===== src/rtl/oclib_csr_arbiter_if.sv =====
// ---------------------------------------------------------------------------
// oclib_csr_arbiter_if
// Bundles the upstream (requester) and downstream (CSR target) signals of
// oclib_csr_arbiter.
//   slave  : arbiter view (takes requests, drives the target port)
//   master : environment view (requesters plus downstream target)
// Signals:
//   inReq/inCsr         per-requester request and flattened request words
//   inAck/inRdata/inError  one-hot completion pulse and response
//   outValid/outCsr     downstream request
//   outReady/outRdata/outError  downstream completion and response
//   grantId             index of current/last grant
// ---------------------------------------------------------------------------
interface oclib_csr_arbiter_if #(
  parameter int Requesters = 2,
  parameter int CsrWidth   = 64,
  parameter int DataWidth  = 32
);
  localparam int GrantWidth = $clog2(Requesters);

  logic [Requesters-1:0]          inReq;
  logic [Requesters*CsrWidth-1:0] inCsr;
  logic [Requesters-1:0]          inAck;
  logic [DataWidth-1:0]           inRdata;
  logic                           inError;
  logic                           outValid;
  logic [CsrWidth-1:0]            outCsr;
  logic                           outReady;
  logic [DataWidth-1:0]           outRdata;
  logic                           outError;
  logic [GrantWidth-1:0]          grantId;

  modport slave (
    input  inReq, inCsr, outReady, outRdata, outError,
    output inAck, inRdata, inError, outValid, outCsr, grantId
  );

  modport master (
    output inReq, inCsr, outReady, outRdata, outError,
    input  inAck, inRdata, inError, outValid, outCsr, grantId
  );
endinterface


===== src/rtl/oclib_csr_arbiter.sv =====
// ---------------------------------------------------------------------------
// oclib_csr_arbiter
// Round-robin arbiter sharing one downstream CSR target between several
// upstream CSR masters. A granted request is registered onto outCsr and held
// until the target answers with outReady; the response goes back only to the
// granted requester as a one-cycle inAck pulse, followed by one dead cycle
// (DONE) so the requester can release inReq before re-arbitration.
//
// Ports:
//   clock   sole clock
//   resetn  synchronous active-low reset
//   csr     oclib_csr_arbiter_if.slave (requests, responses, downstream port)
//
// Optional feature (macro OC_CSR_ARBITER_TIMEOUT_EN):
//   a 16-bit BUSY counter; if the target has not answered by the time it
//   reaches TimeoutCycles-1, the requester is acked with inError=1 and
//   inRdata=0. outReady in that same cycle still wins.
// ---------------------------------------------------------------------------
module oclib_csr_arbiter #(
  parameter int Requesters    = 2,
  parameter int CsrWidth      = 64,
  parameter int DataWidth     = 32,
  parameter int TimeoutCycles = 1024
) (
  input logic                clock,
  input logic                resetn,
  oclib_csr_arbiter_if.slave csr
);
  localparam int GW = $clog2(Requesters);

  if (Requesters < 2 || Requesters > 16 || TimeoutCycles < 2) begin : g_param_err
    $error("oclib_csr_arbiter: illegal parameter value");
  end

  typedef enum logic [1:0] {IDLE, BUSY, DONE} state_t;

  state_t                state_q, state_d;
  logic                  valid_q, valid_d;
  logic [CsrWidth-1:0]   csr_q, csr_d;
  logic [Requesters-1:0] ack_q, ack_d;
  logic [DataWidth-1:0]  rdata_q, rdata_d;
  logic                  err_q, err_d;
  logic [GW-1:0]         gid_q, gid_d;
  logic [GW-1:0]         last_q, last_d;
`ifdef OC_CSR_ARBITER_TIMEOUT_EN
  logic [15:0]           cnt_q, cnt_d;
`endif

  // Unflatten the request words so the grant index can select one directly.
  logic [CsrWidth-1:0] req_csr [Requesters];
  for (genvar i = 0; i < Requesters; i++) begin : g_unpack
    assign req_csr[i] = csr.inCsr[i*CsrWidth +: CsrWidth];
  end

  // Round-robin pick: scan upward from lastGrant+1, wrapping. Offset
  // Requesters lands back on lastGrant itself, so it is considered last.
  logic [GW-1:0] pick, cand;
  logic          found;
  always_comb begin
    pick  = '0;
    cand  = '0;
    found = 1'b0;
    for (int k = 1; k <= Requesters; k++) begin
      cand = GW'((int'(last_q) + k) % Requesters);
      if (!found && csr.inReq[cand]) begin
        found = 1'b1;
        pick  = cand;
      end
    end
  end

  always_comb begin
    state_d = state_q;
    valid_d = valid_q;
    csr_d   = csr_q;
    ack_d   = '0;
    rdata_d = rdata_q;
    err_d   = err_q;
    gid_d   = gid_q;
    last_d  = last_q;
`ifdef OC_CSR_ARBITER_TIMEOUT_EN
    cnt_d   = cnt_q;
`endif
    case (state_q)
      IDLE: begin
        if (found) begin
          csr_d   = req_csr[pick];
          valid_d = 1'b1;
          gid_d   = pick;
          last_d  = pick;
          state_d = BUSY;
`ifdef OC_CSR_ARBITER_TIMEOUT_EN
          cnt_d   = '0;
`endif
        end
      end
      BUSY: begin
        if (csr.outReady) begin
          ack_d[gid_q] = 1'b1;
          rdata_d      = csr.outRdata;
          err_d        = csr.outError;
          valid_d      = 1'b0;
          state_d      = DONE;
        end
`ifdef OC_CSR_ARBITER_TIMEOUT_EN
        else if (cnt_q == 16'(TimeoutCycles - 1)) begin
          ack_d[gid_q] = 1'b1;
          rdata_d      = '0;
          err_d        = 1'b1;
          valid_d      = 1'b0;
          state_d      = DONE;
        end else begin
          cnt_d = cnt_q + 16'd1;
        end
`endif
      end
      DONE:    state_d = IDLE;
      default: state_d = IDLE;
    endcase
  end

  always_ff @(posedge clock) begin
    if (!resetn) begin
      state_q <= IDLE;
      valid_q <= 1'b0;
      csr_q   <= '0;
      ack_q   <= '0;
      rdata_q <= '0;
      err_q   <= 1'b0;
      gid_q   <= '0;
      // Pointer at the top index so the next scan starts at requester 0.
      last_q  <= GW'(Requesters - 1);
`ifdef OC_CSR_ARBITER_TIMEOUT_EN
      cnt_q   <= '0;
`endif
    end else begin
      state_q <= state_d;
      valid_q <= valid_d;
      csr_q   <= csr_d;
      ack_q   <= ack_d;
      rdata_q <= rdata_d;
      err_q   <= err_d;
      gid_q   <= gid_d;
      last_q  <= last_d;
`ifdef OC_CSR_ARBITER_TIMEOUT_EN
      cnt_q   <= cnt_d;
`endif
    end
  end

  assign csr.outValid = valid_q;
  assign csr.outCsr   = csr_q;
  assign csr.inAck    = ack_q;
  assign csr.inRdata  = rdata_q;
  assign csr.inError  = err_q;
  assign csr.grantId  = gid_q;
endmodule


===== src/flat_wrapper.sv =====
// flat-port wrapper written by rule: the top's interface ports become plain ports
module oclib_csr_arbiter_flat 
#(
  parameter int Requesters    = 2,
  parameter int CsrWidth      = 64,
  parameter int DataWidth     = 32,
  parameter int TimeoutCycles = 1024
)
  (clock, resetn, csr_inReq, csr_inCsr, csr_outReady, csr_outRdata, csr_outError, csr_inAck, csr_inRdata, csr_inError, csr_outValid, csr_outCsr, csr_grantId);
  oclib_csr_arbiter_if #(.Requesters(Requesters), .CsrWidth(CsrWidth), .DataWidth(DataWidth)) csr_i ();
  input logic clock;
  input logic resetn;
  input wire logic [$bits(csr_i.inReq)-1:0] csr_inReq;
  input wire logic [$bits(csr_i.inCsr)-1:0] csr_inCsr;
  input wire logic [$bits(csr_i.outReady)-1:0] csr_outReady;
  input wire logic [$bits(csr_i.outRdata)-1:0] csr_outRdata;
  input wire logic [$bits(csr_i.outError)-1:0] csr_outError;
  output wire logic [$bits(csr_i.inAck)-1:0] csr_inAck;
  output wire logic [$bits(csr_i.inRdata)-1:0] csr_inRdata;
  output wire logic [$bits(csr_i.inError)-1:0] csr_inError;
  output wire logic [$bits(csr_i.outValid)-1:0] csr_outValid;
  output wire logic [$bits(csr_i.outCsr)-1:0] csr_outCsr;
  output wire logic [$bits(csr_i.grantId)-1:0] csr_grantId;
  assign csr_i.inReq = csr_inReq;
  assign csr_i.inCsr = csr_inCsr;
  assign csr_i.outReady = csr_outReady;
  assign csr_i.outRdata = csr_outRdata;
  assign csr_i.outError = csr_outError;
  assign csr_inAck = csr_i.inAck;
  assign csr_inRdata = csr_i.inRdata;
  assign csr_inError = csr_i.inError;
  assign csr_outValid = csr_i.outValid;
  assign csr_outCsr = csr_i.outCsr;
  assign csr_grantId = csr_i.grantId;
  oclib_csr_arbiter #(.Requesters(Requesters), .CsrWidth(CsrWidth), .DataWidth(DataWidth), .TimeoutCycles(TimeoutCycles)) u_core (.clock(clock), .resetn(resetn), .csr(csr_i));
endmodule

===== config.mk =====
export PLATFORM = ihp-sg13g2
export DESIGN_NAME = oclib_csr_arbiter_flat
export DESIGN_NICKNAME = d
export VERILOG_FILES = /design/src/rtl/oclib_csr_arbiter_if.sv /design/src/rtl/oclib_csr_arbiter.sv /design/src/flat_wrapper.sv
export SDC_FILE = /design/constraint.sdc
export NUM_CORES = 1
export LEC_CHECK = 0
export ABC_AREA = 0
export BUFFER_PORTS_ARGS = -buffer_cell sg13g2_buf_2
export CORE_UTILIZATION = 30
export DETAILED_ROUTE_END_ITERATION = 7
export GPL_ROUTABILITY_DRIVEN = 0
export SYNTH_ARGS = -nofsm -noshare
export SYNTH_HDL_FRONTEND = slang
export SYNTH_SLANG_ARGS = --single-unit
export TNS_END_PERCENT = 5

===== constraint.sdc =====
create_clock -name clock -period 1.21 [get_ports clock]
set_input_delay 0.242 -clock clock [delete_from_list [all_inputs] [get_ports clock]]
set_output_delay 0.242 -clock clock [all_outputs]
set_load 0.01 [all_outputs]

Yosys cells after proc, flatten, opt, wreduce, memory -nomap -nowiden
Cells that the tools add are included.
Word-level totals
  word-level logic and storage cells: 48
  output and inout bits: 101
  register bits: 104
  input port bits: 166
Operators by class
  muxes and demuxes: 19
  equal/unequal tests: 3
  $add $sub $neg: 2
  reduce and logical (&&, ||, !) cells: 10
  magnitude comparators: 5
  bitwise operators: 1
Operators by type and width (count)
  $mux W64: 3
  $mux W1: 11
  $lt A1 B2 Y1 const B: 3
  $reduce_and A2 Y1: 3
  $reduce_and A3 Y1: 2
  $mux W2: 2
  $pmux W2 S2: 1
  $add A1 B1 Y1 const B: 2
  $eq A2 B1 Y1 const B: 1
  $ge A2 B2 Y1 const B: 1
  $logic_and A1 B1 Y1: 2
  $logic_not A2 Y1: 1
  $ne A2 B1 Y1 const B: 1
  $ne A2 B2 Y1 const B: 1
  $not A1 Y2: 1
  $pmux W1 S2: 1
  $reduce_bool A2 Y1: 1
  $demux W1 S1: 1
  $ge A1 B1 Y1 const B: 1
  $logic_not A1 Y1: 1

Logic depth before layout (Yosys ltp)
Gate-level depths: netlist (run 1).
  word-level depth: 11
  gate-level depth with buffers: 6

Least setup slack after synthesis (run 1)
No wires, ideal clock.
  path type: input -> register
  from: input port csr_inReq[1]
  to: register u_core.csr_q[11] (netlist: u_core.csr.outCsr[11])
  stages: 6
  setup time: 139 ps
  path buffers: 3
  slack: 304 ps
  data arrival time: 768 ps
  path through: buf_8 > nor2_1 > nand2b_2 > buf_4 > buf_8 > a221oi_1
On the way
  word-level cells in the longest chain between the ends: 10
RTL lines
  start: declaration: RTL line flat_wrapper.sv:13  | input wire logic [$bits(csr_i.inReq)-1:0] csr_inReq;
  $mux W1 (implied by the code) (2 in a row): RTL line oclib_csr_arbiter.sv:65  | if (!found && csr.inReq[cand]) begin
  $mux W1: RTL line oclib_csr_arbiter.sv:65
  $logic_not A1 Y1: RTL line oclib_csr_arbiter.sv:65
  $logic_and A1 B1 Y1: RTL line oclib_csr_arbiter.sv:65
  $mux W1: RTL line oclib_csr_arbiter.sv:65
  $not A1 Y2 (implied by the code): RTL line oclib_csr_arbiter.sv:87  | csr_d = req_csr[pick];
  $mux W64 (implied by the code) (3 in a row): RTL line oclib_csr_arbiter.sv:87
  end signal: assignment: RTL line oclib_csr_arbiter.sv:139  | csr_q <= csr_d;
  end: declaration: RTL line oclib_csr_arbiter.sv:39  | logic [CsrWidth-1:0] csr_q, csr_d;
Several ways; a longest one is shown, not always the timed one. The select of a mux whose other input is x is not followed.
A chain may end at the register's enable or synchronous reset.

Final worst setup path (run 1)
  from: register u_core.state_q[1]
  to: register u_core.csr_q[20] (netlist: u_core.csr.outCsr[20])
On the way
  word-level cells in the longest chain between the ends: 2
RTL lines
  start: declaration: RTL line oclib_csr_arbiter.sv:37  | state_t state_q, state_d;
  start signal: assignment: RTL line oclib_csr_arbiter.sv:137  | state_q <= state_d;
  $logic_not A2 Y1: RTL line oclib_csr_arbiter.sv:84  | case (state_q)
  $reduce_and A2 Y1 (no source line)
Every way passes these cells.

==> flow_summary.toml, run 1 <==
[place]
dpl.hpwl_um = 25100
io_buffers = 266

[worst_setup_path]
endpoint = "u_core.csr.outCsr[20]"
cp_top_family = "buffers and inverters"
critPathKind = "reg2reg"
path_max_fanout = 8
crit_required_ps = 1360
timing.rr.end = "u_core.csr.outCsr[20]"
ff2ff_path_depth = 5
cp.depth = 5
slowest_delay_ps = 230
cp.arrival_ps = 1190
ff2ff_setup_slack_ps = 180
crit_start = "u_core.state_q[1]"
crit_path_cell_trace = "or2_1 -> buf_4 -> buf_1 -> a221oi_1 -> a221oi_1"
rr_startpoint = "u_core.state_q[1]"
crit_path_frequent_cell = "a221oi_1"
critPathSlowestCell = "dfrbpq_1"
path_buf_inv = 2
crit_path_end_kind = "flop"
crit_path_start_kind = "flop"

[pwr]
internal_power_uw = 7710
finalPower_uw = 9670
p_leak_uw = 1.25
p_sw_uw = 1950
p_sw_frac = 0.202
p_per_area_mw_per_mm2 = 649
vdd_ir_drop_max_mv = 11.8
pwr-share-comb = 0.153
power_frac_clock = 0.317
seqPwrFrac = 0.530

[global_route]
groute.usage.overall = 0.0811
grt_pass1_wl_um = 44400
metal3_usage = 0.126
grt_antenna_before_repair = 0
grt_max_degree = 17
grt-ovfl-total = 0
grtUsagemetal4 = 0.000992
gr-max-usage-layer = "Metal2"
grt_pass1_vias = 6298
use_metal2 = 0.206

[clock_tree]
cts_max_path_buffers = 2
clock-sinks = 104
postCtsSetupBuffers = 0
clock_latency_ps = 300
clk_pin_slew_ps = 30
cts_inserted_buffers = 17
hold_buffers = 0
post_cts_resized = 0
cts_tree = "built"
cts-root-buf = "buf_8"
cts_max_level = 4

[finish]
fill_cells = 2099
final_net_count = 1242
multi_input_area_mm2 = 0.00406
drive_gt1_frac = 0.321
antenna_cells = 0
layout.area.seq_mm2 = 0.00509
synthToLayoutAreaGrowth_pct = 43.8

[synth]
yosysMostFrequentCell = "a221oi_1"
seq_area_frac_synth = 0.492
synth.area.top_cells = "dfrbpq_1, a221oi_1, and2_1"
synth.avg_cell_area_um2 = 16.5
synthFlopType = "dfrbpq_1"
synth_commonest_cells = "a221oi_1, dfrbpq_1, and2_1, o21ai_1, inv_1"
synth-seq-cells = 104
synthesis.instances = 628
syn_area_mm2 = 0.0104
yosysWarnings = 1
synthDistinctLibCells = 23
synth_top_area_frac = 0.492
synth_top_area_cell = "dfrbpq_1"

[sta]
finalCritPeriodShare = 0.852
setup_tns_ps = 0
tightestPinTransition_ps = 193
finalCriticalPeriod_ps = 1030
timing.fmax_ghz = 0.970
rsz0062_at_grt = "false"
slew_violations = 0
fin_skew_ps = 3.54
setup-violations-final = 0
drv_fanout = 1
hold_violations = 0
slew_headroom = 0.923

[flow_run]
cap_violations = 0

[drt]
avgRoutedWirePerCell_um = 28.0
antenna_left = 0
wl_um = 30300
viasPerCell = 5.66
drc = 0
num_vias = 6122
drt_iter0_markers = 375
dr.pass1.iters = 5

[die]
fp.dieH_um = 221
fp.coreArea_mm2 = 0.0336
io_pins = 267
start_util = 0.308
die_area_mm2 = 0.0487
row_count = 48
tap_cells = 0
fp.dieW_um = 221

[run_status]
status = "complete, but fails checks"
violations = "fanout limit"

[min_path]
hold_class = "in2reg"
[flip-flops by register name, indices dropped and copies added (netlist names)]
| register | flops |
|---|---|
| u_core.csr.grantId | 1 |
| u_core.csr.inAck | 2 |
| u_core.csr.inError | 1 |
| u_core.csr.inRdata | 32 |
| u_core.csr.outCsr | 64 |
| u_core.csr.outValid | 1 |
| u_core.last_q | 1 |
| u_core.state_q | 2 |
[logic make-up (layout without fill, tap and decap cells)]
group	count (synthesis)	after routing	share of synthesized area
flip-flops	104	104	0.492
AO/OA/AOI/OAI	231	231	0.270
AND/OR/NAND/NOR	145	145	0.122
other	1	104	0.000701
buffers and inverters	147	498	0.116
[cell type report]
| class | count | area share |
|---|---|---|
| flip-flops and latches | 104 | 0.342 |
| multi-input cells | 376 | 0.273 |
| repair buffers | 406 | 0.257 |
| clock buffers | 17 | 0.0503 |
| inverters | 67 | 0.0247 |
| tie cells | 104 | 0.0507 |
| clock inverters | 8 | 0.00293 |
[layer usage]
layer   vias up  wire length (µm)  share of wire
Metal1     3187                 -              -
Metal2     2786             16300           0.54
Metal3      149             13000           0.43
Metal4        0               981          0.032
Metal5        -                 0              0
[stage by stage]
| stage | cells | worst slack [ps] | area [µm²] | util | hold WS, ps |
|---|---|---|---|---|---|
| 6_report | 1082 | 179 | 14900 | 0.443 | 72.7 |
| 5_1_grt | 1082 | 94.2 | 14900 | 0.443 | 59.9 |
| 4_1_cts | 1082 | 29.3 | 14900 | 0.443 | 59.1 |
| 3_5_place_dp | 1057 | 43.3 | 14100 | 0.419 | 287 |
| 3_3_place_gp | 1056 | 46.4 | 14100 | 0.419 | 284 |
| 2_1_floorplan | 731 | 304 | 11100 | - | 295 |
[cells in the final DEF, fill, tap and decap left out, types with 3 or more instances in the layout]
cell type,instances
buf_1,82
buf_16,16
tiehi,104
a221oi_1,128
buf_4,15
nand2_1,34
nand3_1,34
inv_1,73
nor2_1,3
dfrbpq_1,104
and2_1,66
buf_2,295
buf_8,15
a21oi_1,37
o21ai_1,66
[how the worst min path moves through the flow]
stage | from | to | slack, ps | cells past startpoint
global route | resetn | u_core.last_q | 60 | 2
global placement | u_core.csr.inRdata[12] | u_core.csr.inRdata[12] | 280 | 2
CTS | resetn | u_core.last_q | 60 | 2
finish | resetn | u_core.last_q | 70 | 2
detailed placement | u_core.csr.inRdata[21] | u_core.csr.inRdata[21] | 290 | 2
floorplan | u_core.csr.grantId | u_core.csr.inAck[0] | 300 | 1
[power groups by stage]
stage                     clock network (µW)  logic, µW  registers (µW)
after floorplan                            0        713            5200
after global placement                     0       1470            5170
after detailed placement                   0       1480            5170
after CTS                               3150       1480            5130
after global routing                    3280       1630            5150
final                                   3060       1480            5130
Power figures use the tool's default switching activity.
==> run 2: changes to the inputs <==
Settings changed: PLACE_DENSITY set to 0.56.
==> run 2 against run 1 <==
  * Final area down 0.80%
  * Register-to-register slack got worse by 30 ps
  * Combinational power is 3% lower
  * Flip-flop and latch count did not move
  * Critical endpoint is now u_core.csr.outCsr[15]
  * Fmax shrank 2.4%
  * Critical path type unchanged
  * Die area unchanged
  * The flow still finishes with violations (fanout limit)
  * Routed wire length decreased by 0.67%
==> flow_summary.toml, run 2 (synthesis results as in run 1) <==
[finish]
layout_commonest_cell = "buf_2"
final_net_count = 1241
antenna_cells = 0
final_util = 0.439
drive_gt1_frac = 0.317
synthToLayoutAreaGrowth_pct = 42.6
final_cell_mix = "buf_2, a221oi_1, dfrbpq_1, tiehi, buf_1"
largest_register_ffs = 64

[global_route]
grt_max_degree = 17
grt_pass1_wl_um = 44900
groute.usage.overall = 0.0816
grt-ovfl-total = 0
grt_antenna_before_repair = 0
grt_pass1_vias = 6443

[die]
fp.coreArea_mm2 = 0.0336
io_pins = 267
tap_cells = 0
fp.dieW_um = 221
row_count = 48
start_util = 0.308
die_area_mm2 = 0.0487
fp.dieH_um = 221

[worst_setup_path]
cp.arrival_ps = 1220
critPathKind = "reg2reg"
crit_required_ps = 1370
crit_path_start_kind = "flop"
path_max_fanout = 8
crit_path_end_kind = "flop"

[pwr]
p_per_area_mw_per_mm2 = 651
vdd_ir_drop_max_mv = 20.7
p_leak_uw = 1.25

[drt]
dr.pass1.iters = 4
antenna_left = 0
drt_iter0_markers = 350
drc = 0
num_vias = 6059
wl_um = 30100
viasPerCell = 5.60
avgRoutedWirePerCell_um = 27.8

[sta]
rsz0062_at_grt = "false"
finalCriticalPeriod_ps = 1060
tightestPinTransition_ps = 199
slew_violations = 0
setup-violations-final = 0
setup_tns_ps = 0
finalCritPeriodShare = 0.873
timing.fmax_ghz = 0.946
fin_skew_ps = 7.03
slew_headroom = 0.920
drv_fanout = 1
hold_violations = 0

[place]
dpl.hpwl_um = 25100
io_buffers = 266

[run_status]
violations = "fanout limit"
status = "complete, but fails checks"

[clock_tree]
cts-root-buf = "buf_8"
hold_buffers = 0
cts_inserted_buffers = 17
cts_max_level = 4
clk_pin_slew_ps = 30
clock_latency_ps = 300
cts_tree = "built"
clock-sinks = 104
cts_max_path_buffers = 2
post_cts_resized = 0
postCtsSetupBuffers = 0

[min_path]
hold_class = "in2reg"

[flow_run]
cap_violations = 0
[run 2: path summary, 6_finish.rpt]
check / start / to / slack [ps] / cells past startpoint
setup reg to reg: u_core.state_q[0] / u_core.csr.outCsr[15] / 150 / 5
setup / recovery: u_core.state_q[0] / u_core.csr.outCsr[15] / 150 / 5
hold / removal: resetn / u_core.last_q / 80 / 2
hold reg to reg: u_core.csr.inError / u_core.csr.inError / 290 / 2
[run 2: layout make-up]
cell class	count	area, µm²
Clock inverter	8	43.5
Sequential cell	104	5090
Timing Repair Buffer	405	3700
Inverter	67	368
Multi-Input combinational cell	376	4050
Tie cell	104	755
Fill cell	2140	18800
Clock buffer	17	749
[run 2: worst max-delay path, cell delays in order (launching register included)]
cell	delay [ps]
dfrbpq_1	230
or2_1	150
buf_2	140
buf_1	180
a221oi_1	80
a221oi_1	150
[run 2: metrics by stage]
step / cells / setup WS, ps / total power, µW / hold slack [ps] / cell area (µm²)
floorplan: 731 / 304 / 5920 / 295 / 11100
global placement: 1056 / 89.5 / 6610 / 285 / 14000
detailed placement: 1056 / 72.5 / 6610 / 288 / 14000
CTS: 1081 / 134 / 9710 / 66.0 / 14800
global route: 1081 / 39.1 / 10000 / 67.6 / 14800
finish: 1081 / 153 / 9620 / 76.5 / 14800
[run 2: per-layer routing]
metal / track usage / vias to the layer above / wire [µm] / part of all wire
Metal2: 0.201 / 2753 / 15900 / 0.53
Metal4: 0 / 0 / 690 / 0.023
Metal3: 0.132 / 127 / 13500 / 0.45
Metal5: 0 / - / 0 / 0
Metal1: - / 3179 / - / -
[run 2: report_power, final]
part           internal (µW)  switching (µW)
Combinational            659             781
Clock                   2000            1040
Sequential              5020             107
==> run 3: changes to the inputs <==
Settings changed: CORE_MARGIN set to 24.
==> run 3 against run 2 <==
  * The flow still finishes with violations (fanout limit)
  * Register-to-register slack worse by 30 ps
  * Hold slack better by 4.8 ps
  * Count of clock-buffer cells in the layout is the same
  * First-iteration DRC count grew 13%
  * Sequential power about the same
  * Clock power barely moved
  * Critical endpoint is now u_core.csr.outCsr[63]
  * Highest routed layer is now Metal5
==> flow_summary.toml, run 3 (synthesis results as in run 1) <==
[global_route]
grt_antenna_before_repair = 0
grt_pass1_wl_um = 47400
grt-ovfl-total = 0
grt_max_degree = 17
groute.usage.overall = 0.0776
grt_pass1_vias = 6604

[place]
io_buffers = 266
placed_area_mm2 = 0.0141
dpl.hpwl_um = 26900

[run_status]
status = "complete, but fails checks"
violations = "fanout limit"

[worst_setup_path]
crit_path_end_kind = "flop"
crit_path_frequent_cell = "a221oi_1"
path_buf_inv = 3
path_max_fanout = 8
crit_path_start_kind = "flop"
crit_path_cell_trace = "or2_2 -> buf_8 -> buf_2 -> buf_1 -> a221oi_1 -> a221oi_1"
critPathSlowestCell = "dfrbpq_1"
crit_required_ps = 1360
slowest_delay_ps = 220
cp_top_family = "buffers and inverters"
cp.arrival_ps = 1240
critPathKind = "reg2reg"

[finish]
final_net_count = 1242
largest_register_ffs = 64
synthToLayoutAreaGrowth_pct = 44.1
antenna_cells = 0
final_area_mm2 = 0.0149
drive_gt1_frac = 0.320
final_cell_mix = "buf_2, a221oi_1, dfrbpq_1, tiehi, buf_1"
fill_cells = 2100
layout_commonest_cell = "buf_2"

[pwr]
p_leak_uw = 1.26
finalPower_uw = 9690
p_sw_uw = 1980
power_frac_clock = 0.317
pwr-share-comb = 0.154
p_sw_frac = 0.204
p_per_area_mw_per_mm2 = 649
seqPwrFrac = 0.529
internal_power_uw = 7710
vdd_ir_drop_max_mv = 6.96

[drt]
avgRoutedWirePerCell_um = 29.9
antenna_left = 0
drt_iter0_markers = 396
viasPerCell = 5.64
wl_um = 32400
dr.pass1.iters = 5
num_vias = 6102
drc = 0

[sta]
tightestPinTransition_ps = 247
timing.fmax_ghz = 0.918
slew_headroom = 0.901
slew_violations = 0
fin_skew_ps = 4.54
hold_violations = 0
rsz0062_at_grt = "false"
setup-violations-final = 0
finalCritPeriodShare = 0.900
drv_fanout = 1
finalCriticalPeriod_ps = 1090

[clock_tree]
clock_latency_ps = 300
postCtsSetupBuffers = 0
cts_tree = "built"
hold_buffers = 0
cts_max_path_buffers = 2
cts-root-buf = "buf_8"
clk_pin_slew_ps = 30
cts_inserted_buffers = 17
cts_max_level = 4
clock-sinks = 104

[die]
die_area_mm2 = 0.0546
row_count = 48
tap_cells = 0
fp.dieH_um = 234
start_util = 0.307
fp.coreArea_mm2 = 0.0337
io_pins = 267
fp.dieW_um = 234

[min_path]
hold_class = "in2reg"

[flow_run]
cap_violations = 0
==> run 3: worst register-to-register path: stages (launching register included) <==
cell and delay, ps:
dfrbpq_1 220, or2_2 150, buf_8 80, buf_2 120
buf_1 150, a221oi_1 60, a221oi_1 160
==> run 3: worst paths after layout <==
| path | start | end | slack, ps | cells past startpoint |
|---|---|---|---|---|
| max | u_core.state_q[0] | u_core.csr.outCsr[63] | 120 | 6 |
| min | resetn | u_core.last_q | 80 | 2 |
| max reg2reg | u_core.state_q[0] | u_core.csr.outCsr[63] | 120 | 6 |
| min reg2reg | u_core.csr.inRdata[4] | u_core.csr.inRdata[4] | 300 | 2 |
==> run 3: through the flow <==
step	TNS (ps)	instances	hold WS [ps]	worst slack, ps	util
2_1_floorplan	0	731	295	304	-
3_3_place_gp	0	1055	285	69.5	0.418
3_5_place_dp	-441	1057	288	-80.2	0.419
4_1_cts	0	1082	69.2	22.6	0.442
5_1_grt	0	1082	60.3	4.70	0.443
6_report	0	1082	81.4	121	0.443
==> run 3: layout make-up <==
class                   count  area (µm²)  share of cell area
clock buffers              17         749              0.0502
clock inverters             8        43.5             0.00292
inverters                  67         368              0.0247
multi-input cells         376        4060               0.272
flip-flops and latches    104        5090               0.341
tie cells                 104         755              0.0506
repair buffers            406        3860               0.258
==> run 3: timing repair <==
action,4_1_cts,5_1_grt
hold endpoints to repair,0,0
cloned,0,0
gates resized for setup,2,3
setup endpoints to repair,14,24
==> run 3: power by group through the flow <==
stage | clock network, µW | registers (µW) | logic [µW]
2_1_floorplan | 0 | 5200 | 713
3_3_place_gp | 0 | 5160 | 1490
3_5_place_dp | 0 | 5170 | 1490
4_1_cts | 3170 | 5120 | 1500
5_1_grt | 3290 | 5140 | 1670
6_report | 3070 | 5120 | 1490
==> run 3: layer usage <==
metal	GRT usage	routed length [µm]	part of all wire
Metal3	0.126	14600	0.45
Metal5	0	16	0.00049
Metal4	0.000878	630	0.019
Metal2	0.191	17100	0.53
